<file path="config.mk">
export PLATFORM = ihp-sg13g2
export DESIGN_NAME = tick_sched
export DESIGN_NICKNAME = d
export VERILOG_FILES = /design/src/rtl/tick_sched.sv
export SDC_FILE = /design/constraint.sdc
export NUM_CORES = 1
export LEC_CHECK = 0
export BUFFER_PORTS_ARGS = -buffer_cell sg13g2_buf_4
export CAP_MARGIN = 40
export CORE_MARGIN = 17
export CORE_UTILIZATION = 48
export CTS_BUF_LIST = sg13g2_buf_2 sg13g2_buf_4 sg13g2_buf_8
export CTS_CLUSTER_SIZE = 6
export DETAILED_ROUTE_END_ITERATION = 16
export PLACE_DENSITY = 0.71
export SLEW_MARGIN = 20
export SYNTH_ARGS = -nofsm -noshare
export SYNTH_HDL_FRONTEND = slang
export SYNTH_SLANG_ARGS = --single-unit
</file>
<file path="constraint.sdc">
create_clock -name clk -period 1.1 [get_ports clk]
set_clock_uncertainty 0.05 [all_clocks]
set_input_delay 0.055 -clock clk [delete_from_list [all_inputs] [get_ports clk]]
set_output_delay 0.055 -clock clk [all_outputs]
set_load 0.05 [all_outputs]
</file>
<file path="src/rtl/tick_sched.sv">
// Multi-channel tick scheduler: each channel counts base strobes and issues
// periodic or one-shot single-cycle pulses with busy/done status.
module tick_sched #(
   parameter  int NCH = 4,
   parameter  int PW  = 8,
   localparam int CW  = (NCH > 1) ? $clog2(NCH) : 1
) (
   input  logic           clk,
   input  logic           reset,
   input  logic           tick_in,
   input  logic           cfg_we,
   input  logic [CW-1:0]  cfg_ch,
   input  logic [PW-1:0]  cfg_period,
   input  logic           cfg_mode,
   input  logic [NCH-1:0] start,
   input  logic [NCH-1:0] stop,
   input  logic [NCH-1:0] done_clr,
   output logic [NCH-1:0] ch_pulse,
   output logic [NCH-1:0] ch_busy,
   output logic [NCH-1:0] ch_done
);

   typedef enum logic [1:0] {
      ST_IDLE = 2'd0,
      ST_RUN  = 2'd1,
      ST_DONE = 2'd2
   } state_t;

   state_t        state_r         [NCH];
   logic [PW-1:0] shadow_period_r [NCH];
   logic          shadow_mode_r   [NCH];
   logic          active_mode_r   [NCH];
   logic [PW-1:0] cnt_r           [NCH];
   logic [NCH-1:0] load_s;

   // Load request per channel: start without stop, and a usable shadow period
   always_comb begin
      load_s = {NCH{1'b0}};
      for (int i = 0; i < NCH; i++) begin
         if (start[i] && !stop[i] && (shadow_period_r[i] != {PW{1'b0}})) begin
            load_s[i] = 1'b1;
         end else begin
            load_s[i] = 1'b0;
         end
      end
   end

   // Per-channel configuration, counter and state machine with registered outputs
   always_ff @(posedge clk or negedge reset) begin
      if (!reset) begin
         for (int i = 0; i < NCH; i++) begin
            state_r[i]         <= ST_IDLE;
            shadow_period_r[i] <= {PW{1'b0}};
            shadow_mode_r[i]   <= 1'b0;
            active_mode_r[i]   <= 1'b0;
            cnt_r[i]           <= {PW{1'b0}};
         end
         ch_pulse <= {NCH{1'b0}};
         ch_busy  <= {NCH{1'b0}};
         ch_done  <= {NCH{1'b0}};
      end else begin
         for (int i = 0; i < NCH; i++) begin
            ch_pulse[i] <= 1'b0;
            // cfg_ch values at or above NCH never match, so such writes drop
            if (cfg_we && (cfg_ch == CW'(i))) begin
               shadow_period_r[i] <= cfg_period;
               shadow_mode_r[i]   <= cfg_mode;
            end
            // Clear first so a completion later in this block overrides it
            if (done_clr[i]) begin
               ch_done[i] <= 1'b0;
            end
            if (load_s[i]) begin
               cnt_r[i]         <= shadow_period_r[i];
               active_mode_r[i] <= shadow_mode_r[i];
               state_r[i]       <= ST_RUN;
               ch_busy[i]       <= 1'b1;
               ch_done[i]       <= 1'b0;
            end else begin
               case (state_r[i])
                  ST_IDLE, ST_DONE: begin
                     state_r[i] <= state_r[i];
                  end
                  ST_RUN: begin
                     if (stop[i]) begin
                        state_r[i] <= ST_IDLE;
                        ch_busy[i] <= 1'b0;
                     end else if (tick_in && !start[i]) begin
                        if (cnt_r[i] != PW'(1)) begin
                           cnt_r[i] <= cnt_r[i] - PW'(1);
                        end else if (active_mode_r[i]) begin
                           ch_pulse[i] <= 1'b1;
                           ch_done[i]  <= 1'b1;
                           state_r[i]  <= ST_DONE;
                           ch_busy[i]  <= 1'b0;
                        end else begin
                           ch_pulse[i]      <= 1'b1;
                           cnt_r[i]         <= shadow_period_r[i];
                           active_mode_r[i] <= shadow_mode_r[i];
                           if (shadow_period_r[i] == {PW{1'b0}}) begin
                              state_r[i] <= ST_IDLE;
                              ch_busy[i] <= 1'b0;
                           end else begin
                              state_r[i] <= ST_RUN;
                           end
                        end
                     end else begin
                        state_r[i] <= ST_RUN;
                     end
                  end
                  default: begin
                     state_r[i] <= ST_IDLE;
                     ch_busy[i] <= 1'b0;
                  end
               endcase
            end
         end
      end
   end

endmodule

</file>
==> results of run 1 <==
-- cell usage after synthesis (all sizes together) --
library cell  instances
nor2                 15
nor2b                 7
a221oi                1
dfrbpq               92
a21o                 10
or3                   6
mux2                 36
and2                  5
and3                  1
inv                  20
nand2                27
nor3                 16
nand4                 5
buf                  21
xnor2                10
o21ai                57
nand3b                4
or2                   8
and4                  2
a21oi                22
nand3                 9
or4                   6
xor2                  7
nand2b               25
a22oi                 6
nor4                 24
-- worst reg2reg max path, stage by stage (launching register included) --
cell and delay [ns]:
dfrbpq_2 0.20, nor4_2 0.20, a21oi_2 0.11, buf_1 0.09, a22oi_1 0.09, buf_4 0.12, nand2b_1 0.08, o21ai_1 0.05
-- registers in the layout, indices dropped and copies added (netlist names) --
register,cells
cnt_r,32
shadow_mode_r,4
state_r,8
shadow_period_r,32
ch_done,4
ch_pulse,4
active_mode_r,4
ch_busy,4
-- where the power goes --
part | switching [mW] | total, mW | internal, mW
registers | 0.316 | 5.60 | 5.29
logic | 0.710 | 1.47 | 0.758
clock network | 0.811 | 1.92 | 1.11
total | 1.84 | 8.99 | 7.15
-- final timing paths --
check                      slack, ns                      endpoint  depth (start not counted)
min in group asynchronous       0.24         cnt_r[15]$_DFFE_PN0P_                          2
max in group asynchronous       0.34         cnt_r[27]$_DFFE_PN0P_                          4
setup reg to reg               -0.02         cnt_r[23]$_DFFE_PN0P_                          7
hold reg to reg                 0.25  active_mode_r[2]$_DFFE_PN0P_                          2
hold / removal                  0.07        state_r[4]$_DFFE_PN0P_                          7
setup / recovery               -0.02         cnt_r[23]$_DFFE_PN0P_                          7
-- what timing repair did --
action / CTS / global route
setup buffers: 8 / 26
endpoints found under the hold margin: 56 / 0
setup endpoints to repair: 14 / 50
pin swaps: 7 / 55
hold buffers: 26 / 0
gates resized for setup: 5 / 72
-- cell type report --
cell class	instances	area [sq um]	area share
Clock buffer	17	392	0.0365
Multi-Input combinational cell	309	3700	0.345
Clock inverter	4	21.8	0.00203
Timing Repair Buffer	179	1970	0.183
Sequential cell	92	4540	0.423
Inverter	20	109	0.0101
-- per-layer routing --
metal / wire length, um / up-vias / GRT usage
Metal5: 20 / - / 0
Metal4: 469 / 4 / 0
Metal3: 6240 / 89 / 0.116
Metal2: 8740 / 1741 / 0.202
Metal1: - / 2007 / -
-- cell families after synthesis --
logic type | synth area share
AO/OA/AOI/OAI | 0.112
XOR/XNOR | 0.0298
buffers and inverters | 0.0359
flip-flops | 0.544
multiplexers | 0.0788
AND/OR/NAND/NOR | 0.200
==> metrics.md, run 1 <==
| Metric | Value |
|---|---|
| R2r startpoint | `shadow_period_r[22]$_DFFE_PN0P_` |
| Initial antenna violation count | `0` |
| Total power | `8.99 mW` |
| Min Tclk post-route | `1.12 ns` |
| CTS tree | `built` |
| Critical path's top delay family | `simple AND/OR/NAND/NOR gates` |
| Antenna Nets Post-Route | `0` |
| Share of the synthesized area in the top cell type | `0.544` |
| Gpl congestion | `0.517` |
| Critical Path RT | `1.26 ns` |
| DP HPWL | `11,000 um` |
| Number of global-route vias before repair | `3,847` |
| Crit Path Max Fanout | `3` |
| Router iterations before antenna repair | `4` |
| Fin crit share | `1.02` |
| Syn Nets | `469` |
| Finished Core Util | `0.637` |
| GRT overflow | `0` |
| Most frequent cells in the layout | `buf_1 (85), dfrbpq_1 (74), o21ai_1 (57), buf_4 (43), mux2_1 (36)` |
| Pre-CTS setup slack | `-0.0444 ns` |
| Setup TNS | `-0.0423 ns` |
| CTS Buffer Depth | `2` |
| Crit path largest cell delay | `0.20 ns` |
| Die height | `165 um` |
| Worst Setup Slack, final | `-0.0208 ns` |
| Vias | `3,841` |
| Starting DRT DRC Count | `251` |
| Port-buffer cells | `38` |
| WL/cell | `24.9 um` |
| Critical Path Start | `shadow_period_r[22]$_DFFE_PN0P_` |
| CP startpoint kind | `flip-flop` |
| Crit-path cells | `nor4_2 -> a21oi_2 -> buf_1 -> a22oi_1 -> buf_4 -> nand2b_1 -> o21ai_1` |
| First-pass GRT wire length | `24,100 um` |
| Yosys Warn Count | `1` |
| Fmax | `892 MHz` |
| Nets | `646` |
| Worst Hold Class | `in2reg` |
| Core Area | `16,800 sq um` |
| CP endpoint kind | `flip-flop` |
| Fin Hold WS | `0.0730 ns` |
| Crit Path Class | `reg2reg` |
| Syn_area_per_cell | `18.8 sq um` |
| IO Pins | `39` |
| Synth top area cells | `dfrbpq_1 (54%), mux2_1 (7.9%), o21ai_1 (6.2%)` |
| Drt via density | `6.19` |
| Hold path start | `start[1]` |
| # fillers | `810` |
| Slew Viols, Final | `0` |
| Seq/Total Area, Yosys | `0.544` |
| Die X | `165 um` |
| DRC violations left | `0` |
| Leakage power | `463 nW` |
| Num rows | `34` |
| Post-Syn Area | `8290 sq um` |
| Die area | `27,400 sq um` |
| Status | `finished with violations` |
| H-tree level count | `4` |
| Clock Latency Late Sink | `0.34 ns` |
| Layout Cells excl Fill | `621` |
| RSZ-0062 raised after global routing | `true` |
| Layout cell share with drive strength beyond 1 | `0.256` |
| Synth area leader | `dfrbpq_1` |
| Final Setup Violations | `3` |
| Peak supply drop | `8.71 mV` |
| Largest net degree at the start of global routing | `17` |
| Clock Sinks | `92` |
| Worst path arrival time | `1.29 ns` |
| Worst path slowest cell | `dfrbpq_2` |
| Layout area overhead | `29.4%` |
| Area post-placement | `9330 sq um` |
| Rel. slew slack | `0.906` |
| WP buf/inv | `2` |
| Failing checks | `max-fanout violations, negative setup slack` |
| Global Route Usage Sum | `0.0770` |
| CTS Buf Count | `17` |
| Antenna Cells | `0` |
| Initial Util | `0.492` |
| Slew @ Worst Pin | `0.236 ns` |
| Clock-pin slew reported for the worst setup and hold paths after clock tree synthesis | `0.04 ns` |
| Fin. Hold Viols | `0` |
| Well-Tap Cells | `0` |
| Max-fanout violation count | `1` |
| Final wirelength | `15,500 um` |
| Synthesized instance count | `442` |
| Commonest non-fill, non-tap cell in the layout | `buf_1` |
| FF+latch count, synth | `92` |
| Pwr dens | `838 nW/um^2` |
| Distinct cell type count after synthesis | `33` |
| Clock Root Buffer | `buf_4` |
| Max Cap Violations | `0` |
| Placed Cells incl. Taps | `543` |
| Post-route cell area | `10,700 sq um` |
(Power assumes the default switching activity.)
==> run 2: changes to the inputs <==
Settings changed: ABC_AREA set to 1, GPL_TIMING_DRIVEN set to 0, PLACE_DENSITY 0.71 to 0.67.
Clock period 1.1 ns to 1.4 ns, I/O delays scaled along.
==> metrics.md, run 2 <==
| Metric | Value |
|---|---|
| Antenna Nets Post-Route | `0` |
| Fmax | `766 MHz` |
| IO Pins | `39` |
| Clock Root Buffer | `buf_4` |
| Worst Hold Depth | `5` |
| Count leader, synth | `nand2_1` |
| Layout area overhead | `17.9%` |
| Syn_area_per_cell | `14.2 sq um` |
| Synth area leader | `dfrbpq_1` |
| Clock Latency Late Sink | `0.34 ns` |
| Nets | `791` |
| CTS Buf Count | `17` |
| Synthesized instance count | `649` |
| Status | `finished with violations` |
| Commonest non-fill, non-tap cell in the layout | `nand2_1` |
| Fin. Hold Viols | `0` |
| Distinct cell type count after synthesis | `28` |
| Primary FF master, synth | `dfrbpq_1` |
| Critical Path RT | `1.56 ns` |
| H-tree level count | `4` |
| Port-buffer cells | `38` |
| Starting DRT DRC Count | `282` |
| Worst path slowest cell | `dlygate4sd3_1` |
| CP startpoint kind | `flip-flop` |
| Synth top area cells | `dfrbpq_1 (49%), nand2_1 (15%), o21ai_1 (6.6%)` |
| Worst path arrival time | `1.47 ns` |
| Die height | `173 um` |
| Clock-pin slew reported for the worst setup and hold paths after clock tree synthesis | `0.04 ns` |
| Crit Path Class | `reg2reg` |
| RSZ-0062 raised after global routing | `false` |
| Global Route Usage Sum | `0.0796` |
| Gpl congestion | `0.538` |
| Slew @ Worst Pin | `0.314 ns` |
| Router iterations before antenna repair | `4` |
| Setup TNS | `0 ns` |
| Area post-placement | `10,000 sq um` |
| CTS Buffer Depth | `2` |
| Largest net degree at the start of global routing | `17` |
| Layout cell share with drive strength beyond 1 | `0.211` |
| Die area | `29,800 sq um` |
| Max Cap Violations | `0` |
| Yosys Warn Count | `1` |
| GRT overflow | `0` |
| Fin crit share | `0.932` |
| Final Setup Violations | `0` |
| # fillers | `1,009` |
| WL/cell | `21.7 um` |
| Post-route cell area | `10,900 sq um` |
| Vias | `4,439` |
| Peak supply drop | `10.3 mV` |
| Crit-path cells | `inv_1 -> nor3_2 -> nand2_2 -> dlygate4sd3_1 -> nor2_1 -> nand3_1 -> o21ai_1` |
| Commonest cells post-synth | `nand2_1 (190), dfrbpq_1 (92), o21ai_1 (67)` |
| Clock Sinks | `92` |
| Well-Tap Cells | `0` |
| Worst Hold Class | `in2reg` |
| Rel. slew slack | `0.875` |
| Most frequent cells in the layout | `nand2_1 (190), dfrbpq_1 (92), o21ai_1 (67), inv_1 (57), nor2_1 (52)` |
| Syn Nets | `676` |
| Metal3 WL | `7400 um` |
| Share of the synthesized area in the top cell type | `0.488` |
| Crit path largest cell delay | `0.41 ns` |
| Pwr dens | `720 nW/um^2` |
| R2R depth | `7` |
| CP endpoint kind | `flip-flop` |
| Num rows | `36` |
| Metal4 wire length | `455 um` |
| Slew Viols, Final | `0` |
| Initial Util | `0.491` |
| CTS tree | `built` |
| FF+latch count, synth | `92` |
| First-pass GRT wire length | `27,400 um` |
| Max-fanout violation count | `1` |
| Failing checks | `max-fanout violations` |
| DRT Metal2 WL | `8780 um` |
| Top Registers | `cnt_r: 32 flops, shadow_period_r: 32 flops, state_r: 8 flops` |
| Drt via density | `5.80` |
| Core Area | `18,800 sq um` |
| Leakage power | `565 nW` |
| Post-Syn Area | `9240 sq um` |
| Antenna Cells | `0` |
| Crit Path Max Fanout | `3` |
| Number of global-route vias before repair | `4,548` |
| DRC violations left | `0` |
| Die X | `173 um` |
| Post-CTS setup buffer count | `0` |
| DP HPWL | `12,500 um` |
| Seq/Total Area, Yosys | `0.488` |
| Initial antenna violation count | `0` |
| Min Tclk post-route | `1.30 ns` |
| Final wirelength | `16,600 um` |
==> run 2: changes by cell type in the layout (fill, tap and decap cells not counted), sizes merged, moves of 10 or more <==
cell    before  now
buf        171   97
inv         24   66
nand2b      25   13
nor4        24    0
a21o        10    0
mux2        36    0
nor2        15   85
o21ai       57   67
nand3        9   30
nand2       27  230
==> run 2: repair_timing <==
| action | in CTS | in global routing |
|---|---|---|
| hold buffers | 28 | 0 |
| endpoints found under the hold margin | 57 | 0 |
| pin swaps | 0 | 1 |
| gates resized for setup | 1 | 6 |
| gates cloned | 0 | 0 |
| setup endpoints to repair | 4 | 20 |
==> run 2: worst paths after layout <==
kind	startpoint	end	slack, ns
max	state_r[4]$_DFFE_PN0P_	ch_done[1]$_DFF_PN0_	0.1
min	cfg_ch[1]	shadow_period_r[8]$_DFFE_PN0P_	0.03
max reg2reg	state_r[4]$_DFFE_PN0P_	ch_done[1]$_DFF_PN0_	0.1
min reg2reg	ch_busy[0]$_DFFE_PN0P_	ch_busy[0]$_DFFE_PN0P_	0.24
max in group asynchronous	reset	shadow_period_r[18]$_DFFE_PN0P_	0.68
min in group asynchronous	reset	ch_pulse[3]$_DFF_PN0_	0.04
==> run 2: worst max-delay path, delay by kind of cell, from the launching register on <==
family / cells / cell delay [ns]
compound gates: 1 / 0.04
flops: 1 / 0.19
buf+inv: 2 / 0.46
simple gates: 4 / 0.44
==> run 2: layout make-up <==
type / instances / area (sq um) / area share
sequential: 92 / 4510 / 0.414
multi-input combinational: 483 / 4210 / 0.387
timing repair buffer: 96 / 1240 / 0.113
clock buffer: 17 / 392 / 0.0360
inverter: 62 / 383 / 0.0351
buffer: 12 / 143 / 0.0132
clock inverter: 4 / 21.8 / 0.00200
==> run 2: logic make-up after synthesis <==
logic type | share of synthesized area
AO/OA/AOI/OAI | 0.0882
XOR/XNOR | 0.00628
buffers and inverters | 0.0569
flip-flops | 0.488
AND/OR/NAND/NOR | 0.361
==> run 2: layer usage <==
metal   track usage  vias to the layer above  part of all wire
Metal1            -                     2361                 -
Metal2        0.202                     2000              0.53
Metal3        0.124                       78              0.44
Metal4     0.000767                        0             0.027
Metal5            0                        -                 0
==> run 2: metrics by stage <==
stage	std cells	hold WS [ns]	power, mW	worst slack (ns)	utilization
3_5_place_dp	717	0.238	6.29	0.00778	0.532
2_1_floorplan	649	0.117	5.85	0.395	-
5_1_grt	766	0.00257	8.26	0.00876	0.579
6_report	766	0.0281	7.85	0.0952	0.579
4_1_cts	766	0.00528	7.89	0.0425	0.579
3_3_place_gp	687	0.220	6.21	0.259	0.521
==> run 2: report_power, final <==
group / total [mW] / switching, mW / internal, mW
clock network: 1.53 / 0.661 / 0.871
registers: 4.63 / 0.342 / 4.29
logic: 1.68 / 0.939 / 0.739
==> run 3: changes to the inputs <==
Clock period 1.4 ns to 1.57 ns, I/O delays scaled along.
==> metrics.md, run 3 (synthesis gave the netlist of run 2 again) <==
| Metric | Value |
|---|---|
| Starting DRT DRC Count | `273` |
| RSZ-0062 raised after global routing | `false` |
| First-pass GRT wire length | `27,400 um` |
| Most frequent cells in the layout | `nand2_1 (190), dfrbpq_1 (92), o21ai_1 (67), inv_1 (57), nor2_1 (54)` |
| GRT overflow | `0` |
| Crit-path cells | `nor2_1 -> nand2_1 -> nor2_2 -> nor2b_1 -> nand2_1 -> buf_8 -> buf_4 -> nand3_1 -> o21ai_1 -> dlygate4sd3_1` |
| Metal4 wire length | `346 um` |
| Fin crit share | `0.921` |
| Slew @ Worst Pin | `0.316 ns` |
| Worst Setup Slack, final | `0.125 ns` |
| Max-fanout violation count | `1` |
| Num rows | `36` |
| Initial Util | `0.491` |
| Placed Cells incl. Taps | `717` |
| Router iterations before antenna repair | `4` |
| Final wirelength | `16,700 um` |
| Combinational Power Share | `0.214` |
| Top Layer Used | `Metal4` |
| Max Cap Violations | `0` |
| Well-Tap Cells | `0` |
| Int Pwr | `5.26 mW` |
| Worst reg-to-reg setup slack | `0.12 ns` |
| DP HPWL | `12,500 um` |
| Min Tclk post-route | `1.45 ns` |
| Layout cell share with drive strength beyond 1 | `0.205` |
| Drt via density | `5.81` |
| Critical Path RT | `1.74 ns` |
| CTS Buf Count | `17` |
| Pre-CTS setup slack | `0.178 ns` |
| Peak supply drop | `9.14 mV` |
| Failing checks | `max-fanout violations` |
| Die height | `173 um` |
| Worst path arrival time | `1.62 ns` |
| Crit Path Max Fanout | `8` |
| Layout Cells excl Fill | `765` |
| Fin. Hold Viols | `0` |
| Vias | `4,447` |
| NetSw | `1.73 mW` |
| DRT Metal2 WL | `8850 um` |
| Die X | `173 um` |
| Rel. slew slack | `0.874` |
| Slew Viols, Final | `0` |
| Clk network pwr share | `0.195` |
| Fmax | `692 MHz` |
| Leakage power | `566 nW` |
| Crit Path Class | `reg2reg` |
| WP buf/inv | `3` |
| Largest net degree at the start of global routing | `17` |
| Gpl congestion | `0.538` |
| Fin Hold WS | `0.00692 ns` |
| Net Sw Frac | `0.248` |
| Antenna Cells | `0` |
| Clock Root Buffer | `buf_4` |
| Clock Latency Late Sink | `0.34 ns` |
| Final Setup Violations | `0` |
| Metal3 WL | `7460 um` |
| Die area | `29,800 sq um` |
| Number of global-route vias before repair | `4,560` |
| CTS Buffer Depth | `2` |
| Critical path's top delay family | `buffers and inverters` |
| WL/cell | `21.8 um` |
| Global Route Usage Sum | `0.0795` |
| Worst path slowest cell | `dlygate4sd3_1` |
| Post-CTS setup buffer count | `0` |
| Clock-pin slew reported for the worst setup and hold paths after clock tree synthesis | `0.04 ns` |
| Top Registers | `cnt_r: 32 flops, shadow_period_r: 32 flops, state_r: 8 flops` |
| Setup TNS | `0 ns` |
| H-tree level count | `4` |
| CP endpoint kind | `flip-flop` |
| CP startpoint kind | `flip-flop` |
| Port-buffer cells | `38` |
| Worst Hold Class | `in2reg` |
| Clock Sinks | `92` |
| Antenna Nets Post-Route | `0` |
| Commonest non-fill, non-tap cell in the layout | `nand2_1` |
| Nets | `790` |
| IO Pins | `39` |
| Core Area | `18,800 sq um` |
| Crit path largest cell delay | `0.38 ns` |
| Initial antenna violation count | `0` |
| Layout area overhead | `17.7%` |
| Status | `finished with violations` |
| Flop pwr share | `0.591` |
| # fillers | `1,006` |
| DRC violations left | `0` |
| Most common cell type on the critical path | `nand2_1` |
| CTS tree | `built` |
| Finished Core Util | `0.578` |
| Pwr dens | `643 nW/um^2` |
## run 3: changes by cell type in the layout (fill, tap and decap cells not counted)
cell           change
nor2_2             -2
dlygate4sd3_1      -1
buf_2              -4
nor2_1             +2
buf_1              +3
buf_4              +1
## run 3: power groups by stage
stage,Combinational [mW],Clock (mW),Sequential (mW)
after floorplan,1.09,0,4.13
after global placement,1.39,0,4.15
after detailed placement,1.44,0,4.17
after CTS,1.49,1.41,4.13
after global routing,1.68,1.49,4.18
final,1.49,1.37,4.13
## run 3: layout make-up
class,instances,area [sq um],share of cell area
inverters,62,383,0.0352
clock buffers,17,392,0.0360
repair buffers,95,1220,0.112
multi-input cells,483,4210,0.387
plain buffers,12,143,0.0132
clock inverters,4,21.8,0.00200
flip-flops and latches,92,4510,0.414
## run 3: repair_timing
action,CTS,global route
setup endpoints to repair,0,2
hold buffers,27,0
endpoints found under the hold margin,51,0
resized for setup,0,3
## run 3: path summary, 6_finish.rpt
check | end | startpoint | depth (start not counted)
max in group asynchronous | shadow_period_r[18]$_DFFE_PN0P_ | reset | 4
setup / recovery | ch_done[0]$_DFF_PN0_ | shadow_period_r[26]$_DFFE_PN0P_ | 10
min in group asynchronous | ch_pulse[3]$_DFF_PN0_ | reset | 2
hold reg to reg | ch_busy[2]$_DFFE_PN0P_ | ch_busy[2]$_DFFE_PN0P_ | 2
hold / removal | state_r[0]$_DFFE_PN0P_ | start[3] | 4
setup reg to reg | ch_done[0]$_DFF_PN0_ | shadow_period_r[26]$_DFFE_PN0P_ | 10
## run 3: worst register-to-register path, stage by stage, from the launching register on
cell and delay [ns]:
dfrbpq_1 0.20, nor2_1 0.07, nand2_1 0.07, nor2_2 0.11, nor2b_1 0.07, nand2_1 0.08, buf_8 0.09, buf_4 0.10
nand3_1 0.07, o21ai_1 0.05, dlygate4sd3_1 0.38
## run 3: through the flow
stage / cell area [sq um] / power [mW]
2_1_floorplan: 9240 / 5.22
3_3_place_gp: 9790 / 5.54
3_5_place_dp: 10000 / 5.61
4_1_cts: 10900 / 7.03
5_1_grt: 10900 / 7.36
6_report: 10900 / 6.99
## run 3: metal layers
metal	vias to the layer above	global-route usage
Metal1	2358	-
Metal2	2018	0.201
Metal3	71	0.125
Metal4	0	0.000767
Metal5	-	0
